$ cat config.mk
export PLATFORM = asap7
export DESIGN_NAME = scan_chain_ctrl
export DESIGN_NICKNAME = d
export VERILOG_FILES = /design/src/rtl/scan_pkg.sv /design/src/rtl/scan_tick.sv /design/src/rtl/scan_chain_ctrl.sv
export SDC_FILE = /design/constraint.sdc
export NUM_CORES = 1
export LEC_CHECK = 0
export BUFFER_PORTS_ARGS = -buffer_cell BUFx2_ASAP7_75t_R
export CORE_MARGIN = 2
export CORE_UTILIZATION = 46
export CORNER = BC
export CTS_CLUSTER_DIAMETER = 50
export DETAILED_ROUTE_END_ITERATION = 10
export HOLD_SLACK_MARGIN = 8.0
export PLACE_DENSITY = 0.69
export SETUP_SLACK_MARGIN = 20.0
export SYNTH_ARGS = -nofsm -noshare
export SYNTH_HDL_FRONTEND = slang
export SYNTH_HIERARCHICAL = 1
export SYNTH_MINIMUM_KEEP_SIZE = 0
export SYNTH_SLANG_ARGS = --single-unit
$ cat constraint.sdc
# times in ps, capacitances in fF
create_clock -name sys_clk -period 348 [get_ports sys_clk]
set_input_delay 69.6 -clock sys_clk [delete_from_list [all_inputs] [get_ports sys_clk]]
set_output_delay 69.6 -clock sys_clk [all_outputs]
set_load 3 [all_outputs]
$ cat src/rtl/scan_pkg.sv
// Shared definitions for the scan-chain master: FSM state encoding and
// parameter sanity helpers used by scan_chain_ctrl and scan_tick.
// Latency: n/a (package). Backpressure: n/a.
package scan_pkg;

  localparam int ST_W          = 3;
  localparam int CP_DIV_MIN    = 2;
  localparam int CHAIN_LEN_MIN = 2;

  typedef enum logic [ST_W-1:0] {
    ST_IDLE      = 3'd0,
    ST_SHIFT_IN  = 3'd1,
    ST_CAPTURE   = 3'd2,
    ST_SHIFT_OUT = 3'd3,
    ST_FINISH    = 3'd4
  } state_t;

  // A divider of 1 would put cp high every cycle, so te/ti could never
  // move on a cycle with cp low.
  function automatic logic cp_div_ok(input int div);
    return div >= CP_DIV_MIN;
  endfunction

  // The bit counter must be able to hold CHAIN_LEN itself (saturation value).
  function automatic logic cnt_w_ok(input int chain_len, input int cnt_w);
    return (chain_len >= CHAIN_LEN_MIN) && (cnt_w >= $clog2(chain_len + 1));
  endfunction

endpackage

$ cat src/rtl/scan_tick.sv
// Purpose: CP_DIV divider producing a 1-cycle tick every CP_DIV enabled cycles.
// Latency: tick is a decode of the registered count (same cycle as count==CP_DIV-1).
// Backpressure: none; clr holds the count at zero, en freezes it when low.
//
// Ports:
//   sys_clk  in   system clock
//   rst      in   synchronous active-high reset
//   clr      in   synchronous clear of the count (wins over en)
//   en       in   count enable
//   tick     out  high for the single cycle in which the count is CP_DIV-1
module scan_tick
  import scan_pkg::*;
#(
  parameter int CP_DIV = 4
) (
  input  logic sys_clk,
  input  logic rst,
  input  logic clr,
  input  logic en,
  output logic tick
);

  localparam int DW = (CP_DIV > 2) ? $clog2(CP_DIV) : 1;
  localparam logic [DW-1:0] LAST = DW'(CP_DIV - 1);

  logic [DW-1:0] r_cnt;

  if (!cp_div_ok(CP_DIV)) begin : g_bad_div
    $error("scan_tick: CP_DIV must be at least 2");
  end

  always_ff @(posedge sys_clk) begin
    if (rst || clr) begin
      r_cnt <= '0;
    end else if (en) begin
      r_cnt <= (r_cnt == LAST) ? '0 : r_cnt + DW'(1);
    end
  end

  assign tick = en && (r_cnt == LAST);

endmodule

$ cat src/rtl/scan_chain_ctrl.sv
// Purpose: scan-chain master; shift a pattern in, optionally capture once and shift the response out.
// Latency: capture=1 -> (2*CHAIN_LEN+1)*CP_DIV+2 cycles start->done; capture=0 -> CHAIN_LEN*CP_DIV+2.
// Backpressure: none; start is only accepted in IDLE, and is ignored while busy or during done.
//
// Ports:
//   sys_clk   in   system clock (chain flops use cp as an enable on this clock)
//   rst       in   synchronous active-high reset
//   start     in   begin a run (sampled in IDLE only)
//   capture   in   1 = shift-in, capture, shift-out; 0 = shift-in only
//   pattern   in   stimulus, MSB shifted first so it lands in the tail flop
//   busy      out  high from the cycle after start is accepted until done
//   done      out  one-cycle end-of-run pulse
//   response  out  captured chain contents, MSB = tail flop
//   cp        out  chain clock-enable pulse
//   te        out  chain scan-enable (1 = shift, 0 = capture)
//   ti        out  serial data into the chain head
//   so        in   serial data from the chain tail
module scan_chain_ctrl
  import scan_pkg::*;
#(
  parameter int CHAIN_LEN = 32,
  parameter int CP_DIV    = 4,
  parameter int CNT_W     = 6
) (
  input  logic                 sys_clk,
  input  logic                 rst,
  input  logic                 start,
  input  logic                 capture,
  input  logic [CHAIN_LEN-1:0] pattern,
  output logic                 busy,
  output logic                 done,
  output logic [CHAIN_LEN-1:0] response,
  output logic                 cp,
  output logic                 te,
  output logic                 ti,
  input  logic                 so
);

  if (!cnt_w_ok(CHAIN_LEN, CNT_W)) begin : g_bad_cnt
    $error("scan_chain_ctrl: CHAIN_LEN must be >= 2 and CNT_W >= clog2(CHAIN_LEN+1)");
  end

  state_t               r_state;
  logic [CHAIN_LEN-1:0] r_pat;   // bits still to be driven on ti, next one at MSB
  logic [CHAIN_LEN-1:0] r_resp;
  logic [CNT_W-1:0]     r_bit;
  logic                 r_cap;
  logic                 r_te;
  logic                 r_ti;
  logic                 r_busy;
  logic                 r_done;

  logic                 w_tick;
  logic                 w_last_bit;
  logic                 w_leave;
  logic                 w_clr;
  logic                 w_en;
  logic [CNT_W-1:0]     w_bit_inc;

  localparam logic [CNT_W-1:0] BIT_LAST = CNT_W'(CHAIN_LEN - 1);
  localparam logic [CNT_W-1:0] BIT_SAT  = CNT_W'(CHAIN_LEN);

  assign w_last_bit = (r_bit == BIT_LAST);
  assign w_bit_inc  = (r_bit < BIT_SAT) ? r_bit + CNT_W'(1) : r_bit;

  // A pulse that ends a state: the count wraps to zero on that edge anyway,
  // the explicit clear just makes "fresh count on every state entry" obvious.
  assign w_leave = w_tick &&
                   ((r_state == ST_CAPTURE) ||
                    (((r_state == ST_SHIFT_IN) || (r_state == ST_SHIFT_OUT)) && w_last_bit));

  // FINISH is held clear so a short divider can never fire cp during the
  // two-cycle wind-down.
  assign w_clr = (r_state == ST_IDLE) || (r_state == ST_FINISH) || w_leave;
  assign w_en  = (r_state != ST_IDLE);

  scan_tick #(
    .CP_DIV (CP_DIV)
  ) u_tick (
    .sys_clk (sys_clk),
    .rst     (rst),
    .clr     (w_clr),
    .en      (w_en),
    .tick    (w_tick)
  );

  // te/ti only ever update on the edge that closes a pulse cycle (or on
  // start/finish, when cp is low), so they are stable whenever cp is high.
  always_ff @(posedge sys_clk) begin
    if (rst) begin
      r_state <= ST_IDLE;
      r_pat   <= '0;
      r_resp  <= '0;
      r_bit   <= '0;
      r_cap   <= 1'b0;
      r_te    <= 1'b0;
      r_ti    <= 1'b0;
      r_busy  <= 1'b0;
      r_done  <= 1'b0;
    end else begin
      r_done <= 1'b0;
      case (r_state)
        ST_IDLE: begin
          if (start) begin
            r_pat   <= {pattern[CHAIN_LEN-2:0], 1'b0};
            r_cap   <= capture;
            r_te    <= 1'b1;
            r_ti    <= pattern[CHAIN_LEN-1];
            r_busy  <= 1'b1;
            r_bit   <= '0;
            r_state <= ST_SHIFT_IN;
          end
        end

        ST_SHIFT_IN: begin
          if (w_tick) begin
            if (w_last_bit) begin
              r_bit <= '0;
              if (r_cap) begin
                r_te    <= 1'b0;
                r_ti    <= 1'b0;
                r_state <= ST_CAPTURE;
              end else begin
                r_state <= ST_FINISH;
              end
            end else begin
              r_bit <= w_bit_inc;
              r_ti  <= r_pat[CHAIN_LEN-1];
              r_pat <= {r_pat[CHAIN_LEN-2:0], 1'b0};
            end
          end
        end

        ST_CAPTURE: begin
          if (w_tick) begin
            r_te    <= 1'b1;
            r_ti    <= 1'b0;
            r_state <= ST_SHIFT_OUT;
          end
        end

        ST_SHIFT_OUT: begin
          if (w_tick) begin
            // so is the tail flop before this pulse shifts it away.
            r_resp <= {r_resp[CHAIN_LEN-2:0], so};
            if (w_last_bit) begin
              r_bit   <= '0;
              r_state <= ST_FINISH;
            end else begin
              r_bit <= w_bit_inc;
            end
          end
        end

        ST_FINISH: begin
          // Two cycles: the first raises done, the second (done high) returns
          // to IDLE, so a start coinciding with done is not seen in IDLE.
          if (!r_done) begin
            r_te   <= 1'b0;
            r_busy <= 1'b0;
            r_done <= 1'b1;
          end else begin
            r_state <= ST_IDLE;
          end
        end

        default: r_state <= ST_IDLE;
      endcase
    end
  end

  assign cp       = w_tick;
  assign te       = r_te;
  assign ti       = r_ti;
  assign busy     = r_busy;
  assign done     = r_done;
  assign response = r_resp;

endmodule

==> report_table.html <==
<table>
<tr><th>Metric</th><th>Value</th></tr>
<tr><th colspan="2">Global route</th></tr>
<tr><td>Pin count of the biggest net entering global routing</td><td>63</td></tr>
<tr><td>GRT Resource Usage Total</td><td>5.355%</td></tr>
<tr><td>First-pass GRT wire length</td><td>1613 um</td></tr>
<tr><td>Total congestion overflow after global routing</td><td>0</td></tr>
<tr><td>Via count of the first global-routing pass</td><td>3269</td></tr>
<tr><th colspan="2">Floorplan</th></tr>
<tr><td>Core region area</td><td>113.7 um^2</td></tr>
<tr><td>Die area</td><td>221.9 um^2</td></tr>
<tr><td>Starting utilization of the core area</td><td>48.03%</td></tr>
<tr><td>Std cell rows</td><td>39</td></tr>
<tr><td>Chip Height</td><td>14.90 um</td></tr>
<tr><td>Top-Level Pins</td><td>74</td></tr>
<tr><td>Die width</td><td>14.90 um</td></tr>
<tr><th colspan="2">Power and ir drop</th></tr>
<tr><td>Max IR drop VDD</td><td>5891 uV</td></tr>
<tr><td>Internal Power</td><td>733.4 uW</td></tr>
<tr><td>Power density over cell area</td><td>18040 mW/mm^2</td></tr>
<tr><td>Sequential share of power</td><td>42.9%</td></tr>
<tr><td>Static power due to leakage</td><td>37.93 nW</td></tr>
<tr><td>Net switching component of the power</td><td>386.6 uW</td></tr>
<tr><td>Switching portion of total power</td><td>34.51%</td></tr>
<tr><td>Clock network fraction of design power</td><td>19.6%</td></tr>
<tr><td>Combinational fraction of design power</td><td>37.4%</td></tr>
<tr><th colspan="2">Detailed routing</th></tr>
<tr><td>Post-route ant nets</td><td>0</td></tr>
<tr><td>Via count</td><td>3552</td></tr>
<tr><td># DRC</td><td>0</td></tr>
<tr><td>Final WL</td><td>973 um</td></tr>
<tr><td>Detailed Routing Iterations Pass 1</td><td>3</td></tr>
<tr><td>Via density</td><td>6.615</td></tr>
<tr><td>Wire length per cell after detailed routing</td><td>1.812 um</td></tr>
<tr><td>Count of routing violations after the opening detailed-route iteration</td><td>112</td></tr>
<tr><th colspan="2">STA</th></tr>
<tr><td>Setup Viol. Count Final</td><td>0</td></tr>
<tr><td>Fin crit period</td><td>282.4 ps</td></tr>
<tr><td>Fin. Hold Viols</td><td>0</td></tr>
<tr><td>Relative slew margins</td><td>51.67%</td></tr>
<tr><td>Slew at the pin with the worst max-slew slack</td><td>154.7 ps</td></tr>
<tr><td>Share of the clock period used by the worst path after layout</td><td>81.14%</td></tr>
<tr><td>Setup repair after global routing missed its margin</td><td>no</td></tr>
<tr><td>Upper clock frequency limit</td><td>3.542 GHz</td></tr>
<tr><td>Setup TNS</td><td>0 ps</td></tr>
<tr><td>Max-slew violation total from the final report</td><td>0</td></tr>
<tr><td>Clock tree skew after final layout</td><td>2.474 ps</td></tr>
<tr><th colspan="2">Clocking</th></tr>
<tr><td>CTS Sinks</td><td>79</td></tr>
<tr><td>Total of cells resized after clock tree synthesis</td><td>0</td></tr>
<tr><td>Number of H-tree levels</td><td>3</td></tr>
<tr><td>Clock latency of the later-clocked register in the worst-skew pair</td><td>46 ps</td></tr>
<tr><td>Post CTS Setup Buffer Count</td><td>0</td></tr>
<tr><td># hold bufs at CTS</td><td>0</td></tr>
<tr><td>Clock tree from TritonCTS</td><td>built</td></tr>
<tr><td>Clock Pin Slew Worst Setup and Hold Paths</td><td>17 ps</td></tr>
<tr><td>CTS Root Buffer Type</td><td>BUFx4_ASAP7_75t_R</td></tr>
<tr><td>Clock tree buffer depth</td><td>2</td></tr>
<tr><td>Number of CTS-inserted buffers</td><td>9</td></tr>
<tr><th colspan="2">Synthesis</th></tr>
<tr><td>Number of nets in the synthesized netlist</td><td>432</td></tr>
<tr><td>Area share of and/or/nand/nor cells after synthesis</td><td>18.79%</td></tr>
<tr><td>Synth Area per Inst</td><td>0.1383 um^2</td></tr>
<tr><td>Compound-gate portion of the synthesized area</td><td>28.64%</td></tr>
<tr><td>Area fraction of the dominant cell type after synthesis</td><td>42.18%</td></tr>
<tr><td>Synth Cell Area</td><td>54.62 um^2</td></tr>
<tr><td>Synth warnings</td><td>33</td></tr>
<tr><td>Library cell with the largest summed area after synthesis</td><td>DFFHQNx1_ASAP7_75t_R</td></tr>
<tr><td>Seq/Total Area, Yosys</td><td>42.18%</td></tr>
<tr><td>Top cells by count, synth</td><td>79 x DFFHQNx1_ASAP7_75t_R, 67 x NAND2x1_ASAP7_75t_R, 64 x OA211x2_ASAP7_75t_R</td></tr>
<tr><td>Post-synthesis share of cell area spent on xor and xnor gates</td><td>1.789%</td></tr>
<tr><td>Most instantiated library cell after synthesis</td><td>DFFHQNx1_ASAP7_75t_R</td></tr>
<tr><td>Synth area leaders</td><td>DFFHQNx1_ASAP7_75t_R 42%, OA211x2_ASAP7_75t_R 14%, NAND2x1_ASAP7_75t_R 11%, AOI211x1_ASAP7_75t_R 9.6%, INVx1_ASAP7_75t_R 3.8%</td></tr>
<tr><td>Largest family of logic cells by synthesized area</td><td>compound AO/OA/AOI/OAI gates</td></tr>
<tr><td>Adder and majority gate portion of the synthesized area</td><td>0%</td></tr>
<tr><td>Post-synth ARST share</td><td>0%</td></tr>
<tr><td>Prevailing post-synth register cell</td><td>DFFHQNx1_ASAP7_75t_R</td></tr>
<tr><td>Distinct cell type count after synthesis</td><td>34</td></tr>
<tr><td>Synthesized instance count</td><td>395</td></tr>
<tr><td>Flop and latch count out of synthesis</td><td>79</td></tr>
<tr><th colspan="2">Place</th></tr>
<tr><td>RePlAce Congestion</td><td>0.5599</td></tr>
<tr><td>Count of input and output buffers</td><td>73</td></tr>
<tr><td>Final HPWL DP</td><td>688.8 um</td></tr>
<tr><th colspan="2">Critical path</th></tr>
<tr><td>R2R Path End</td><td>r_pat[10]</td></tr>
<tr><td>Worst setup EP type</td><td>output pin</td></tr>
<tr><td>Category of the most critical setup path</td><td>reg -&gt; out</td></tr>
<tr><td>Length in cells of the worst reg-to-reg path</td><td>7</td></tr>
<tr><td>Delay of the slowest cell on the worst path</td><td>60 ps</td></tr>
<tr><td>Start of the worst register-to-register path</td><td>r_state[1]</td></tr>
<tr><td>Library cell contributing the largest single delay on the critical path</td><td>DFFHQNx1_ASAP7_75t_R</td></tr>
<tr><td>Worst-path fanout max</td><td>11</td></tr>
<tr><td>Internal reg-to-reg setup slack</td><td>78 ps</td></tr>
<tr><td>Cells traversed along the worst timing path</td><td>AND2x2, NAND2x1, AND3x4, BUFx2</td></tr>
<tr><td>Crit path from</td><td>r_state[1]</td></tr>
<tr><td>CP Data Arrival Time</td><td>213 ps</td></tr>
<tr><td>Data required time at the worst endpoint</td><td>278 ps</td></tr>
<tr><td>Type of element launching the critical path</td><td>flip-flop</td></tr>
<tr><th colspan="2">Cells and area</th></tr>
<tr><td>Register area</td><td>23.04 um^2</td></tr>
<tr><td>Core occupancy in the finished layout</td><td>54.59%</td></tr>
<tr><td>Post-layout net count</td><td>491</td></tr>
<tr><td>Number of fill cells</td><td>585</td></tr>
<tr><td>Area overhead of the layout relative to synthesis</td><td>13.67%</td></tr>
<tr><td># diodes</td><td>0</td></tr>
<tr><td>Total area of multi-input combinational cells</td><td>26.94 um^2</td></tr>
<tr><td>Fraction of layout cells with a size suffix above 1</td><td>42.27%</td></tr>
<tr><th colspan="2">Hold path</th></tr>
<tr><td>Startpoint of the tightest hold check path</td><td>rst</td></tr>
<tr><td>Type of the most critical hold path</td><td>in -&gt; reg</td></tr>
<tr><td>Worst-case hold path end point</td><td>r_state[0]</td></tr>
<tr><td>Cell depth of the worst hold path</td><td>2</td></tr>
<tr><th colspan="2">Flow run</th></tr>
<tr><td>Max-cap violation count</td><td>0</td></tr>
<tr><th colspan="2">Run status</th></tr>
<tr><td>Outcome</td><td>finished, final reports clean</td></tr>
</table>
-- power groups by stage --
stage	clock, mW	sequential [mW]	combinational (mW)
6_report	0.220	0.481	0.419
5_1_grt	0.234	0.484	0.440
4_1_cts	0.225	0.481	0.420
3_5_place_dp	0	0.493	0.420
3_3_place_gp	0	0.494	0.416
2_1_floorplan	0	0.490	0.395
-- state kept, by name, summed over array words and instances, names as in the netlist --
register and count:
r_bit 6, u_tick/r_cnt 2, ti 1, r_pat 31, r_cap 1, r_state 3
response 32, te 1, done 1, busy 1
-- cell families after synthesis --
| kind of cell | count (synthesis) |
|---|---|
| buf+inv | 80 |
| compound gates | 120 |
| xor+xnor | 6 |
| simple gates | 110 |
| flops | 79 |
-- layout by cell type, fill, tap and decap left out, drive strengths merged, types with 7 or more instances in the layout --
cell type / n
OA211: 64
INV: 51
AOI211: 30
AND3: 9
AO21: 9
AND2: 11
DFFHQN: 79
NAND2: 67
BUF: 93
NOR2: 7
-- cell type report --
type / count / share of cell area (%)
Timing Repair Buffer: 79 / 9.605
Clock inverter: 2 / 0.2349
Inverter: 49 / 3.523
Sequential cell: 79 / 37.11
Multi-Input combinational cell: 236 / 43.40
Tap cell: 78 / 3.664
Clock buffer: 14 / 2.466
-- critical path: cells and delay by family (launching register included) --
family,cells,cell delay (ps)
simple gates,3,84
buf+inv,1,20
flops,1,60
-- worst max path at each step --
stage,slack (ps),to,cells past startpoint
6_report,66,cp,4
5_1_grt,57,cp,4
4_1_cts,65,cp,4
3_5_place_dp,81,r_pat[1],7
3_3_place_gp,84,response[0],7
2_1_floorplan,92,response[22],8
-- stage by stage --
stage / instances / hold WS (ps) / total power [mW] / instance area (um^2) / setup slack [ps]
after global placement: 521 / 39.34 / 0.9100 / 60.40 / 83.55
after global routing: 537 / 37.87 / 1.158 / 62.08 / 57.26
final: 537 / 38.91 / 1.120 / 62.08 / 65.64
after floorplan: 395 / 38.22 / 0.8847 / 54.62 / 92.11
after detailed placement: 521 / 39.18 / 0.9130 / 60.40 / 81.00
after CTS: 537 / 37.79 / 1.126 / 62.08 / 64.93
-- routing by layer --
| layer | global-route usage [%] | share of wire, % | routed length (um) |
|---|---|---|---|
| M7 | 0 | 0 | 0 |
| M6 | 0 | 0 | 0 |
| M5 | 1.910 | 3.1 | 30 |
| M4 | 2.462 | 8.7 | 85 |
| M3 | 9.017 | 43 | 416 |
| M2 | 13.01 | 45 | 441 |
Power figures use the tool's default switching activity.
